`config.mk`:
```
export PLATFORM = asap7
export DESIGN_NAME = cp0_exc_ctrl
export DESIGN_NICKNAME = d
export VERILOG_FILES = /design/src/rtl/cp0_pkg.sv /design/src/rtl/cp0_exc_ctrl_int_sync.sv /design/src/rtl/cp0_exc_ctrl.sv
export SDC_FILE = /design/constraint.sdc
export NUM_CORES = 1
export LEC_CHECK = 0
export ABC_CLOCK_PERIOD_IN_PS = 490
export BUFFER_PORTS_ARGS = -buffer_cell BUFx2_ASAP7_75t_R
export CAP_MARGIN = 20
export CORE_UTILIZATION = 25
export CORNER = BC
export CTS_BUF_LIST = BUFx8_ASAP7_75t_R
export CTS_CLUSTER_SIZE = 12
export DETAILED_ROUTE_END_ITERATION = 10
export PLACE_DENSITY = 0.52
export REMOVE_ABC_BUFFERS = 1
export SYNTH_ARGS = -nofsm -noshare
export SYNTH_HDL_FRONTEND = slang
export SYNTH_SLANG_ARGS = --single-unit
```
`constraint.sdc`:
```
# times in ps, capacitances in fF
create_clock -name clk -period 490 [get_ports clk]
set_clock_uncertainty 20 [all_clocks]
set_input_delay 24.5 -clock clk [delete_from_list [all_inputs] [get_ports clk]]
set_output_delay 24.5 -clock clk [all_outputs]
set_load 5 [all_outputs]
```
`src/rtl/cp0_pkg.sv`:
```
// Shared CP0 definitions: register numbers, field positions, exception codes
// and the exception vector used by the PC-select logic.
package cp0_pkg;

    localparam logic [4:0] CP0_STATUS = 5'd12;
    localparam logic [4:0] CP0_CAUSE  = 5'd13;
    localparam logic [4:0] CP0_EPC    = 5'd14;
    localparam logic [4:0] CP0_PRID   = 5'd15;

    localparam int unsigned IM_LSB      = 10;
    localparam int unsigned IP_LSB      = 10;
    localparam int unsigned EXL_BIT     = 1;
    localparam int unsigned IE_BIT      = 0;
    localparam int unsigned EXCCODE_LSB = 2;

    typedef enum logic [4:0] {
        EXC_INT = 5'd0,
        EXC_SYS = 5'd8,
        EXC_BP  = 5'd9,
        EXC_RI  = 5'd10
    } exc_code_e;

    localparam logic [31:0] EXC_VECTOR = 32'h0000_0800;

endpackage

```
`src/rtl/cp0_exc_ctrl_int_sync.sv`:
```
// Multi-stage flop synchroniser for asynchronous level inputs.
module int_sync #(
    parameter int unsigned WIDTH  = 6,
    parameter int unsigned STAGES = 2
) (
    input  logic             clk,
    input  logic             rst,
    input  logic [WIDTH-1:0] async_i,
    output logic [WIDTH-1:0] sync_o
);

    logic [STAGES-1:0][WIDTH-1:0] sync_q;

    always_ff @(posedge clk or posedge rst) begin
        if (rst) begin
            sync_q <= '0;
        end else begin
            sync_q[0] <= async_i;
            for (int unsigned i = 1; i < STAGES; i++) begin
                sync_q[i] <= sync_q[i-1];
            end
        end
    end

    assign sync_o = sync_q[STAGES-1];

endmodule

```
`src/rtl/cp0_exc_ctrl.sv`:
```
// CP0 exception/interrupt controller: Status, Cause, EPC, PRId, interrupt
// synchronisation, exception decision and mtc0/mfc0/eret servicing.
module cp0_exc_ctrl
    import cp0_pkg::*;
#(
    parameter logic [31:0] PRID_VALUE  = 32'h0000_0001,
    parameter int unsigned SYNC_STAGES = 2
) (
    input  logic        clk,
    input  logic        rst,
    input  logic [5:0]  IntReq,
    input  logic        SwExc,
    input  logic [4:0]  SwExcCode,
    input  logic        IsEretCond,
    input  logic        Mtc0We,
    input  logic [4:0]  Cp0Addr,
    input  logic [31:0] Cp0WData,
    input  logic [31:0] PresentPC,
    output logic [31:0] Cp0RData,
    output logic        HasExp,
    output logic [31:0] EPC,
    output logic        Exl
);

    logic [5:0]  im_q;
    logic        exl_q;
    logic        ie_q;
    logic [4:0]  exccode_q;
    logic [31:0] epc_q;
    logic [5:0]  ip;
    logic        int_pend;

    int_sync #(
        .WIDTH  (6),
        .STAGES (SYNC_STAGES)
    ) u_int_sync (
        .clk     (clk),
        .rst     (rst),
        .async_i (IntReq),
        .sync_o  (ip)
    );

    assign int_pend = ie_q & ~exl_q & (|(ip & im_q));
    assign HasExp   = ~exl_q & (SwExc | int_pend);
    assign EPC      = epc_q;
    assign Exl      = exl_q;

    // Exception entry outranks eret and mtc0 from the same instruction.
    always_ff @(posedge clk or posedge rst) begin
        if (rst) begin
            im_q      <= '0;
            exl_q     <= 1'b0;
            ie_q      <= 1'b0;
            exccode_q <= '0;
            epc_q     <= '0;
        end else if (HasExp) begin
            epc_q     <= PresentPC;
            exccode_q <= SwExc ? SwExcCode : EXC_INT;
            exl_q     <= 1'b1;
        end else if (IsEretCond && exl_q) begin
            exl_q <= 1'b0;
        end else if (Mtc0We) begin
            case (Cp0Addr)
                CP0_STATUS: begin
                    im_q  <= Cp0WData[IM_LSB +: 6];
                    exl_q <= Cp0WData[EXL_BIT];
                    ie_q  <= Cp0WData[IE_BIT];
                end
                CP0_CAUSE: exccode_q <= Cp0WData[EXCCODE_LSB +: 5];
                CP0_EPC:   epc_q     <= Cp0WData;
                default: ;
            endcase
        end
    end

    always_comb begin
        Cp0RData = '0;
        case (Cp0Addr)
            CP0_STATUS: begin
                Cp0RData[IM_LSB +: 6] = im_q;
                Cp0RData[EXL_BIT]     = exl_q;
                Cp0RData[IE_BIT]      = ie_q;
            end
            CP0_CAUSE: begin
                Cp0RData[IP_LSB +: 6]      = ip;
                Cp0RData[EXCCODE_LSB +: 5] = exccode_q;
            end
            CP0_EPC:  Cp0RData = epc_q;
            CP0_PRID: Cp0RData = PRID_VALUE;
            default: ;
        endcase
    end

endmodule

```
; ---- After elaboration in Yosys (flattened, before gate mapping)
; Cells that the tools add are included.
[word_totals]
register_bits = 57
input_bits = 85
output_inout_bits = 66
wordCells = 49
[op_classes]
n_eq_ne = 5
n_mux = 18
n_bitwise = 8
n_reduce_logical = 11
[ops]
columns = op, count
row1 = $mux 32, 4
row2 = $mux 5, 5
row3 = $eq 5x4->1 const B, 4
row4 = $pmux 6 s3, 1
row5 = $mux 16, 1
row6 = $pmux 5 s2, 1
row7 = $and 6x6->6, 1
row8 = $pmux 2 s3, 1
row9 = $reduce_and 3->1, 2
row10 = $reduce_bool 2->1, 3
row11 = $reduce_bool 3->1, 2
row12 = $reduce_or 6->1, 1
row13 = $mux 1, 4
row14 = $reduce_and 4->1, 1
row15 = $and 1x1->1, 3
row16 = $mux 3, 1
row17 = $not 1->1, 3
row18 = $ne 2x2->1 const B, 1
row19 = $reduce_and 2->1, 1
row20 = $logic_and 1x1->1, 1
row21 = $or 1x1->1, 1

; ---- Logic depth before layout (Yosys ltp)
; Gate-level depths: netlist of run 1.
[depth]
ltp_word = 7
ltp_mapped = 7
depth_no_buf = 4

; ---- Modules after synthesis
; A second synthesis of run 1 with hierarchy kept.
[unflattened]
cells_unflattened = 396
hier_area_um2 = 51.803
[modules_own_cells]
columns = module, instances, cells_per_inst, area_per_inst_um2, seq_area_each_um2
row1 = cp0_exc_ctrl, 1, 364, 45.825, 17.059
row2 = int_sync, 1, 32, 5.978, 4.549

; ---- Worst setup path after synthesis of run 1
; Ideal clock, no wire load.
[synth_timing]
path_kind = reg2out
startpoint = register exl_q, in the netlist Exl
endpoint = output port HasExp
arrival_time_ps = 185.1
required_time_ps = 445.5
setup_slack_ps = 260.4
path_stages_with_launch = 8
n_path_buf = 3
path_cell_list = DFFASRHQNx1 BUFx6f AND2x4 OR4x1 BUFx6f NAND2x2 BUFx12f INVx1
[synth_via]
elab_chain_len = 5
[synth_rtl]
columns = element, line_no
row1 = start: declaration, cp0_exc_ctrl.sv:26  ; logic exl_q;
row2 = start signal: assignment, cp0_exc_ctrl.sv:66  ; exl_q <= Cp0WData[EXL_BIT];
row3 = $not 1->1 *, "cp0_exc_ctrl.sv:43, cp0_exc_ctrl.sv:44"
row4 = $and 1x1->1 (2 in a row), cp0_exc_ctrl.sv:43  ; assign int_pend = ie_q & ~exl_q & (|(ip & im_q));
row5 = $or 1x1->1, cp0_exc_ctrl.sv:44  ; assign HasExp = ~exl_q & (SwExc | int_pend);
row6 = $and 1x1->1 *, cp0_exc_ctrl.sv:44
row7 = end: declaration, cp0_exc_ctrl.sv:20  ; output logic HasExp,
; Every way passes the cells marked *; elsewhere a longest branch is shown, timed or not.

; ---- Worst setup path after layout of run 1
; Same ends and word-level chain as after synthesis.

==> flow_metrics.py, run 1 <==
metrics = {
    "status": {
        "run_status": "complete, no violations",
    },
    "die": {
        "design.die.area_um2": 288,
        "die_x_um": 17.0,
        "num_rows": 55,
        "pin_count": 151,
        "core-area_um2": 221,
        "start_util": 0.253,
        "die_h_um": 17.0,
    },
    "timing": {
        "final_max_slew_viol_count": 0,
        "max_slew.worst_pin.slew_ps": 197,
        "period_minus_slack_ps": 311,
        "min_period_over_period": 0.635,
        "rsz0062_at_grt": "false",
        "hold_ws_ps": 4.10,
        "setup_ws_ps": 179,
        "setup-tns-final_ps": 0,
        "setup_viol": 0,
        "slew_headroom": 0.383,
        "achievable-frequency_mhz": 3210,
        "final_hold_viol_count": 0,
    },
    "placement": {
        "routabilityCongestion": 0.533,
        "numPortBuffers": 150,
        "dpl_cell_area_um2": 70.0,
        "dp_hpwl_mm": 1.17,
        "dp_slack_ps": 208,
    },
    "global_routing": {
        "grt_pass1_wl_mm": 2.60,
        "grt_pass1_vias": 5163,
        "gr-total-overflow": 0,
        "grtUsageTotal": 0.0728,
        "grt_start_max_net_pins": 58,
    },
    "power_and_ir_drop": {
        "p_per_area_nw_per_um2": 13600,
        "vdd_drop_max_mv": 2.94,
        "p_leak_nw": 39.7,
    },
    "logic_synthesis": {
        "ys_seq_elements": 57,
        "synth_common_cells": "69 x INVx1, 57 x DFFASRHQNx1, 41 x AND3x1",
        "synth_cell_types": 30,
        "synth_largest_area_cell": "DFFASRHQNx1",
        "netlist_instances": 388,
        "async_reset_ff_frac": 1.00,
        "synthFlopType": "DFFASRHQNx1",
        "yosys_warnings": 1,
        "synth.avg_cell_area_um2": 0.144,
        "syn_area_um2": 55.9,
        "synth_top_area_share": 0.386,
        "ys_seq_area_frac": 0.386,
        "synth_area_leaders": "DFFASRHQNx1 39%, AO31x2 14%, AND3x1 6.4%, OR3x1 6.1%, AO21x1 5.8%",
        "synth.most_common_cell": "INVx1",
    },
    "route": {
        "vias": 5249,
        "routed_wl_mm": 1.72,
        "wl_per_cell_um": 2.04,
        "ant_nets": 0,
        "route.detailed.drc": 0,
        "vias_per_cell": 6.23,
        "first_pass_iters": 4,
        "drt-initial-drc-count": 52,
    },
    "clock_network": {
        "clockRootBuffer": "BUFx8",
        "cts_hold_buf": 140,
        "cts.reportedPaths.clkPinSlew_ps": 11,
        "cts_max_level": 3,
        "post-cts-setup-buffers": 0,
        "cts.sinks": 57,
        "numCtsBuffers": 9,
        "clock_latency_ps": 40,
        "cts_tree": "built",
        "clockBufferDepth": 2,
        "ctsResizeCount": 0,
    },
    "worst_hold_path": {
        "min_path_cells": 4,
        "min_path_type": "in2reg",
        "min_to": "Exl$_DFFE_PP0P_",
        "hp-start": "IsEretCond",
    },
    "setup_path": {
        "reg2reg_depth": 6,
        "cp-start-kind": "register",
        "r2r_start": "Exl$_DFFE_PP0P_",
        "critPathKind": "reg2out",
        "r2r_end": "EPC[26]$_DFFE_PP0P_",
        "cp_data_arrival_time_ps": 267,
        "cp.required_ps": 446,
        "endpoint_kind": "output pin",
        "reg2reg_slack_ps": 191,
        "critPathMaxFanout": 24,
    },
    "final_layout": {
        "postLayoutCoreUtil": 0.375,
        "nNetsFinal": 812,
        "drive_above_1_share": 0.516,
        "diodes": 0,
        "syn2layout_area_growth_pct": 48.6,
        "n_fill_cell": 1119,
        "fin_area_um2": 83.1,
    },
    "run": {
        "cap_violations": 0,
    },
}
[final cells by class]
cell class	instances	area, µm²	share of cell area
multi-input cells	229	28.0	0.337
clock buffers	11	1.92	0.0232
repair buffers	303	22.4	0.269
clock inverters	5	0.350	0.00421
flip-flops and latches	57	21.6	0.260
inverters	70	3.09	0.0372
tie cells	57	2.49	0.0300
well taps	110	3.21	0.0386
[layer usage]
layer,part of all wire,GRT usage,wire (µm),vias up
M1,-,-,-,1983
M2,0.36,0.152,623,2810
M3,0.50,0.156,858,363
M4,0.091,0.0220,156,93
M5,0.045,0.0238,77,0
M6,0,0,0,0
M7,0,0,0,-
[critical path, stage by stage (launching register included)]
cell         delay [ps]
DFFASRHQNx1          64
AND2x4               29
OR4x1                34
NAND2x2              56
INVx1                12
BUFx2                23
[cells in the final DEF, fill, tap and decap left out, drive strengths merged, types with 3 or more instances in the layout]
master	synthesis	routed
AND3	41	41
AND4	4	4
AO21	37	37
AO22	3	3
AO222	6	6
AO31	34	34
AO32	5	5
AOI22	7	7
BUF	31	314
DFFASRHQN	57	57
INV	70	75
NOR2	21	21
OA31	6	6
OAI21	4	4
OAI22	5	5
OR3	39	39
OR4	4	4
TIEHI	1	57
[kinds of logic after synthesis]
group	count (synthesis)	synth area share
other	1	0.000782
buffers and inverters	101	0.112
AO/OA/AOI/OAI	114	0.317
flip-flops	57	0.386
AND/OR/NAND/NOR	115	0.184
[power breakdown]
part,leakage (nW),internal [W],switching [W]
combinational,31.1,0.000305,0.000340
clock,1.90,0.000105,0.0000733
sequential,6.69,0.000262,0.0000444
total,39.7,0.000672,0.000457
[sequential cells by signal, indices dropped and copies added, names as in the netlist]
name,count
EPC,32
ie_q,1
im_q,6
u_int_sync.sync_q,6
Exl,1
u_int_sync.sync_o,6
exccode_q,5
[per-stage QoR]
| stage | instances | power, W |
|---|---|---|
| after CTS | 834 | 0.00113 |
| after global placement | 677 | 0.000855 |
| after detailed placement | 678 | 0.000861 |
| after global routing | 842 | 0.00117 |
| final | 842 | 0.00113 |
| after floorplan | 413 | 0.000733 |
[how the worst max path moves through the flow]
stage / start / to / slack [ps]
floorplan: Exl$_DFFE_PP0P_ / HasExp / 112
global placement: Exl$_DFFE_PP0P_ / EPC[26]$_DFFE_PP0P_ / 210
detailed placement: Exl$_DFFE_PP0P_ / EPC[29]$_DFFE_PP0P_ / 208
CTS: Exl$_DFFE_PP0P_ / HasExp / 177
global route: Exl$_DFFE_PP0P_ / HasExp / 169
finish: Exl$_DFFE_PP0P_ / HasExp / 179
(Power assumes the default switching activity.)
==> run 2, diff against run 1 <==
Settings changed: ABC_CLOCK_PERIOD_IN_PS 490 to 300.
Clock period 490 ps to 300 ps, I/O delays scaled along.
==> run 2 against run 1 <==
  * The flow now finishes with violations (negative hold slack)
  * Count of clock-buffer cells in the layout unchanged
  * First-iteration DRC count increased by 13%
  * Final cell count increased by 9.5%
  * Die area unchanged
==> flow_metrics.py, run 2 (synthesis results as in run 1) <==
metrics = {
    "status": {
        "run_status": "finished, violations left",
        "violations": "negative hold slack",
    },
    "global_routing": {
        "grtUsageTotal": 0.0732,
        "grt_pass1_wl_mm": 2.60,
        "gr-total-overflow": 0,
        "grt_pass1_vias": 5290,
        "grt_start_max_net_pins": 58,
    },
    "clock_network": {
        "cts.reportedPaths.clkPinSlew_ps": 11,
        "clock_latency_ps": 40,
        "clockRootBuffer": "BUFx8",
        "cts.sinks": 57,
        "clockBufferDepth": 2,
        "cts_tree": "built",
        "cts_max_level": 3,
        "post-cts-setup-buffers": 0,
        "numCtsBuffers": 9,
        "ctsResizeCount": 0,
    },
    "die": {
        "pin_count": 151,
        "die_x_um": 17.0,
        "design.die.area_um2": 288,
        "start_util": 0.253,
        "num_rows": 55,
        "die_h_um": 17.0,
        "core-area_um2": 221,
    },
    "timing": {
        "achievable-frequency_mhz": 3960,
        "period_minus_slack_ps": 252,
        "setup_ws_ps": 47.6,
        "min_period_over_period": 0.841,
        "final_max_slew_viol_count": 0,
        "setup-tns-final_ps": 0,
        "setup_viol": 0,
        "hold_ws_ps": -9.04,
        "rsz0062_at_grt": "false",
        "slew_headroom": 0.328,
        "max_slew.worst_pin.slew_ps": 215,
        "final_hold_viol_count": 14,
    },
    "final_layout": {
        "n_fill_cell": 1157,
        "diodes": 0,
        "nNetsFinal": 892,
        "seq_area_um2": 21.6,
        "final_common_cell": "BUFx2",
        "multi_input_area_um2": 28.0,
        "syn2layout_area_growth_pct": 59.0,
        "layout.cells.most_common_list": "372 x BUFx2, 68 x INVx1, 57 x DFFASRHQNx1, 57 x TIEHIx1, 41 x AND3x1",
        "largest_register_ffs": 32,
        "drive_above_1_share": 0.564,
        "finalNonFillerCells": 922,
    },
    "power_and_ir_drop": {
        "p_sw_w": 0.000768,
        "seq_power_share": 0.257,
        "clockPowerShare": 0.152,
        "vdd_drop_max_mv": 4.95,
        "p_per_area_nw_per_um2": 21700,
        "p_int_w": 0.00116,
        "swShare": 0.398,
        "p_leak_nw": 43.4,
        "p_total_w": 0.00193,
        "pwr-share-comb": 0.591,
    },
    "worst_hold_path": {
        "min_path_type": "in2async",
    },
    "route": {
        "vias": 5584,
        "drt-initial-drc-count": 59,
        "wl_per_cell_um": 1.90,
        "first_pass_iters": 4,
        "vias_per_cell": 6.06,
        "route.detailed.drc": 0,
        "ant_nets": 0,
        "routed_wl_mm": 1.75,
    },
    "placement": {
        "dp_cells": 684,
        "dp_slack_ps": 73.9,
        "dp_hpwl_mm": 1.20,
        "numPortBuffers": 150,
        "routabilityCongestion": 0.536,
    },
    "setup_path": {
        "crit_path_max_incr_delay_ps": 44,
        "endpoint_kind": "output pin",
        "r2r_start": "Exl$_DFFE_PP0P_",
        "critPathKind": "reg2out",
        "cp_data_arrival_time_ps": 217,
        "cp-start-kind": "register",
        "cp.required_ps": 265,
        "critPathMaxFanout": 15,
        "crit_start": "Exl$_DFFE_PP0P_",
        "cp_cell_sequence": "AND2x4 -> OR4x1 -> NAND2x2 -> INVx1 -> BUFx2",
        "crit_slowest_cell": "DFFASRHQNx1",
    },
    "run": {
        "cap_violations": 0,
    },
}
-- run 2: worst max-delay path, delay by kind of cell (launching register included) --
| kind | cells | cell delay [ps] |
|---|---|---|
| AND/OR/NAND/NOR | 3 | 93 |
| buffers and inverters | 2 | 32 |
| flip-flops | 1 | 44 |
-- run 2: power groups by stage --
stage	logic, W	clock network (W)	registers, W
after floorplan	0.000698	0	0.000499
after global placement	0.000913	0	0.000500
after detailed placement	0.000919	0	0.000502
after CTS	0.00110	0.000298	0.000496
after global routing	0.00118	0.000310	0.000502
final	0.00114	0.000293	0.000496
-- run 2: metrics by stage --
step	util	hold slack, ps	area [µm²]
floorplan	-	-15.0	55.2
global placement	0.318	-3.96	70.5
finish	0.402	-9.04	88.9
CTS	0.375	-27.6	83.0
global route	0.402	0.248	88.9
detailed placement	0.318	-3.82	70.5
-- run 2: routing by layer --
layer	vias to the layer above	part of all wire	track usage	wire [µm]
M1	2143	-	-	-
M2	2998	0.36	0.150	625
M3	351	0.51	0.158	885
M4	92	0.099	0.0307	173
M5	0	0.037	0.0177	64
M6	0	0	0	0
M7	-	0	0	0
-- run 2: cell type report --
cell class	instances	area share
tie	57	0.0280
multi-input combinational	229	0.315
inverter	70	0.0348
sequential	57	0.243
clock inverter	5	0.00394
clock buffer	11	0.0216
tap	110	0.0361
timing repair buffer	383	0.317
-- run 2: worst paths after layout --
path / slack [ps] / to / cells past startpoint
setup / recovery: 48 / HasExp / 5
hold / removal: -9 / EPC[29]$_DFFE_PP0P_ / 2
setup reg to reg: 58 / EPC[8]$_DFFE_PP0P_ / 7
hold reg to reg: 11 / u_int_sync.sync_o[5]$_DFF_PP0_ / 1
max in group asynchronous: 216 / EPC[10]$_DFFE_PP0P_ / 2
min in group clk: 3 / exccode_q[2]$_DFFE_PP0P_ / 5
-- run 2: what timing repair did --
action,CTS,global route
hold buffers,141,81
endpoints found under the hold margin,52,50
endpoints found under the setup margin,0,0
==> run 3, diff against run 2 <==
Settings changed: ABC_CLOCK_PERIOD_IN_PS 300 to 250.
Clock period 300 ps to 250 ps, I/O delays scaled along.
==> run 3 against run 2 <==
  * The flow now finishes without violations
  * Die area unchanged
  * Sequential share of layout area down 0.21 points
  * Combinational power up 23%
  * Sequential power up 20%
  * Register-to-register slack worse by 47 ps
  * Via count up 2.1%
  * Power up 21%
  * Global-route usage up 0.29 points
  * Utilization up 0.34 points
  * Setup slack worse by 37 ps
  * Non-clock buffer count up 9
  * Critical path type is now reg2reg
==> flow_metrics.py, run 3 (synthesis results as in run 1) <==
metrics = {
    "global_routing": {
        "grt_start_max_net_pins": 43,
        "grtUsageTotal": 0.0761,
        "gr-total-overflow": 0,
        "grt_pass1_wl_mm": 2.69,
        "grt_pass1_vias": 5304,
    },
    "die": {
        "start_util": 0.253,
        "die_x_um": 17.0,
        "die_h_um": 17.0,
        "pin_count": 151,
        "design.die.area_um2": 288,
        "core-area_um2": 221,
        "num_rows": 55,
    },
    "route": {
        "vias_per_cell": 6.13,
        "vias": 5699,
        "route.detailed.drc": 0,
        "dr_wl_m3_um": 952,
        "ant_nets": 0,
        "routed_wl_mm": 1.84,
        "wirelength_m2_um": 635,
        "wl_per_cell_um": 1.98,
        "first_pass_iters": 4,
        "dr_wl_m4_um": 176,
        "drt-initial-drc-count": 99,
    },
    "power_and_ir_drop": {
        "vdd_drop_max_mv": 5.05,
        "p_per_area_nw_per_um2": 25900,
        "p_total_w": 0.00232,
        "p_leak_nw": 44.2,
    },
    "setup_path": {
        "critPathKind": "reg2reg",
        "cp.required_ps": 257,
        "crit_start": "im_q[3]$_DFFE_PP0P_",
        "cp_cell_sequence": "OAI22x1 -> OR4x1 -> BUFx3 -> AND3x1 -> BUFx2 -> AO31x2 -> BUFx2",
        "crit_slowest_cell": "DFFASRHQNx1",
        "cp_data_arrival_time_ps": 246,
        "r2r_start": "im_q[3]$_DFFE_PP0P_",
        "cpLargestDelayFamily": "buffers and inverters",
        "cp_common_cell": "BUFx2",
        "cp-start-kind": "register",
        "critPathMaxFanout": 34,
        "crit_path_max_incr_delay_ps": 49,
        "reg2reg_slack_ps": 11,
        "critical_path_buf_inv_count": 3,
        "endpoint_kind": "register",
    },
    "run": {
        "cap_violations": 0,
    },
    "final_layout": {
        "final_common_cell": "BUFx2",
        "drive_above_1_share": 0.564,
        "layout.cells.most_common_list": "375 x BUFx2, 71 x INVx1, 57 x DFFASRHQNx1, 57 x TIEHIx1, 41 x AND3x1",
        "finalNonFillerCells": 929,
        "largest_register_ffs": 32,
        "postLayoutCoreUtil": 0.405,
        "nNetsFinal": 901,
        "diodes": 0,
        "syn2layout_area_growth_pct": 60.3,
        "n_fill_cell": 1136,
    },
    "timing": {
        "slew_headroom": 0.654,
        "setup-tns-final_ps": 0,
        "period_minus_slack_ps": 239,
        "final_hold_viol_count": 0,
        "max_slew.worst_pin.slew_ps": 111,
        "min_period_over_period": 0.957,
        "setup_ws_ps": 10.7,
        "setup_viol": 0,
        "achievable-frequency_mhz": 4180,
        "final_max_slew_viol_count": 0,
        "rsz0062_at_grt": "false",
    },
    "placement": {
        "dp_slack_ps": 33.2,
        "routabilityCongestion": 0.554,
        "dp_hpwl_mm": 1.24,
        "numPortBuffers": 150,
        "dp_cells": 689,
    },
    "clock_network": {
        "cts.reportedPaths.clkPinSlew_ps": 10,
        "cts.sinks": 57,
        "numCtsBuffers": 9,
        "clockBufferDepth": 2,
        "cts_tree": "built",
        "clockRootBuffer": "BUFx8",
        "clock_latency_ps": 40,
        "cts_max_level": 3,
    },
    "worst_hold_path": {
        "min_path_type": "in2async",
    },
    "status": {
        "run_status": "complete, no violations",
    },
}
## run 3: timing repair
action | 4_1_cts | 5_1_grt
setup buffers | 1 | 0
resized for setup | 0 | 0
hold buffers | 145 | 80
setup endpoints to repair | 1 | 0
hold endpoints to repair | 82 | 82
## run 3: cell type report
| class | count | area [µm²] | share of cell area |
|---|---|---|---|
| tap | 110 | 3.21 | 0.0358 |
| tie | 57 | 2.49 | 0.0278 |
| inverter | 70 | 3.09 | 0.0345 |
| clock inverter | 3 | 0.131 | 0.00146 |
| multi-input combinational | 229 | 28.0 | 0.313 |
| timing repair buffer | 392 | 29.2 | 0.325 |
| clock buffer | 11 | 1.92 | 0.0215 |
| sequential | 57 | 21.6 | 0.241 |
## run 3: path summary, 6_finish.rpt
| check | to | cells after the start |
|---|---|---|
| max in group asynchronous | im_q[0]$_DFFE_PP0P_ | 5 |
| worst min-delay path | EPC[26]$_DFFE_PP0P_ | 4 |
| worst max-delay path | EPC[31]$_DFFE_PP0P_ | 7 |
| min in group clk | exccode_q[1]$_DFFE_PP0P_ | 5 |
| worst max register to register | EPC[31]$_DFFE_PP0P_ | 7 |
| worst min register to register | u_int_sync.sync_o[3]$_DFF_PP0_ | 1 |
## run 3: report_power, final
part           total (W)  internal [W]  switching [W]
logic            0.00140      0.000693       0.000709
clock network   0.000328      0.000200       0.000128
registers       0.000594      0.000513      0.0000809
total            0.00232       0.00141       0.000918
## run 3: worst min-delay path: cells and delay by family
kind	cells	cell delay, ps
buffers and inverters	4	75
## run 3: metal layers
layer / up-vias / global-route usage / part of all wire
M7: - / 0 / 0
M6: 0 / 0 / 0
M5: 0 / 0.0199 / 0.041
M4: 92 / 0.0269 / 0.096
M3: 383 / 0.167 / 0.52
M2: 3065 / 0.155 / 0.35
M1: 2159 / - / -
## run 3: per-stage QoR
| step | hold WS (ps) | instance area [µm²] |
|---|---|---|
| detailed placement | -6.37 | 71.1 |
| global placement | -6.41 | 71.1 |
| global route | 0.707 | 89.7 |
| floorplan | -17.5 | 55.2 |
| CTS | -29.1 | 83.8 |
| finish | 0.287 | 89.7 |
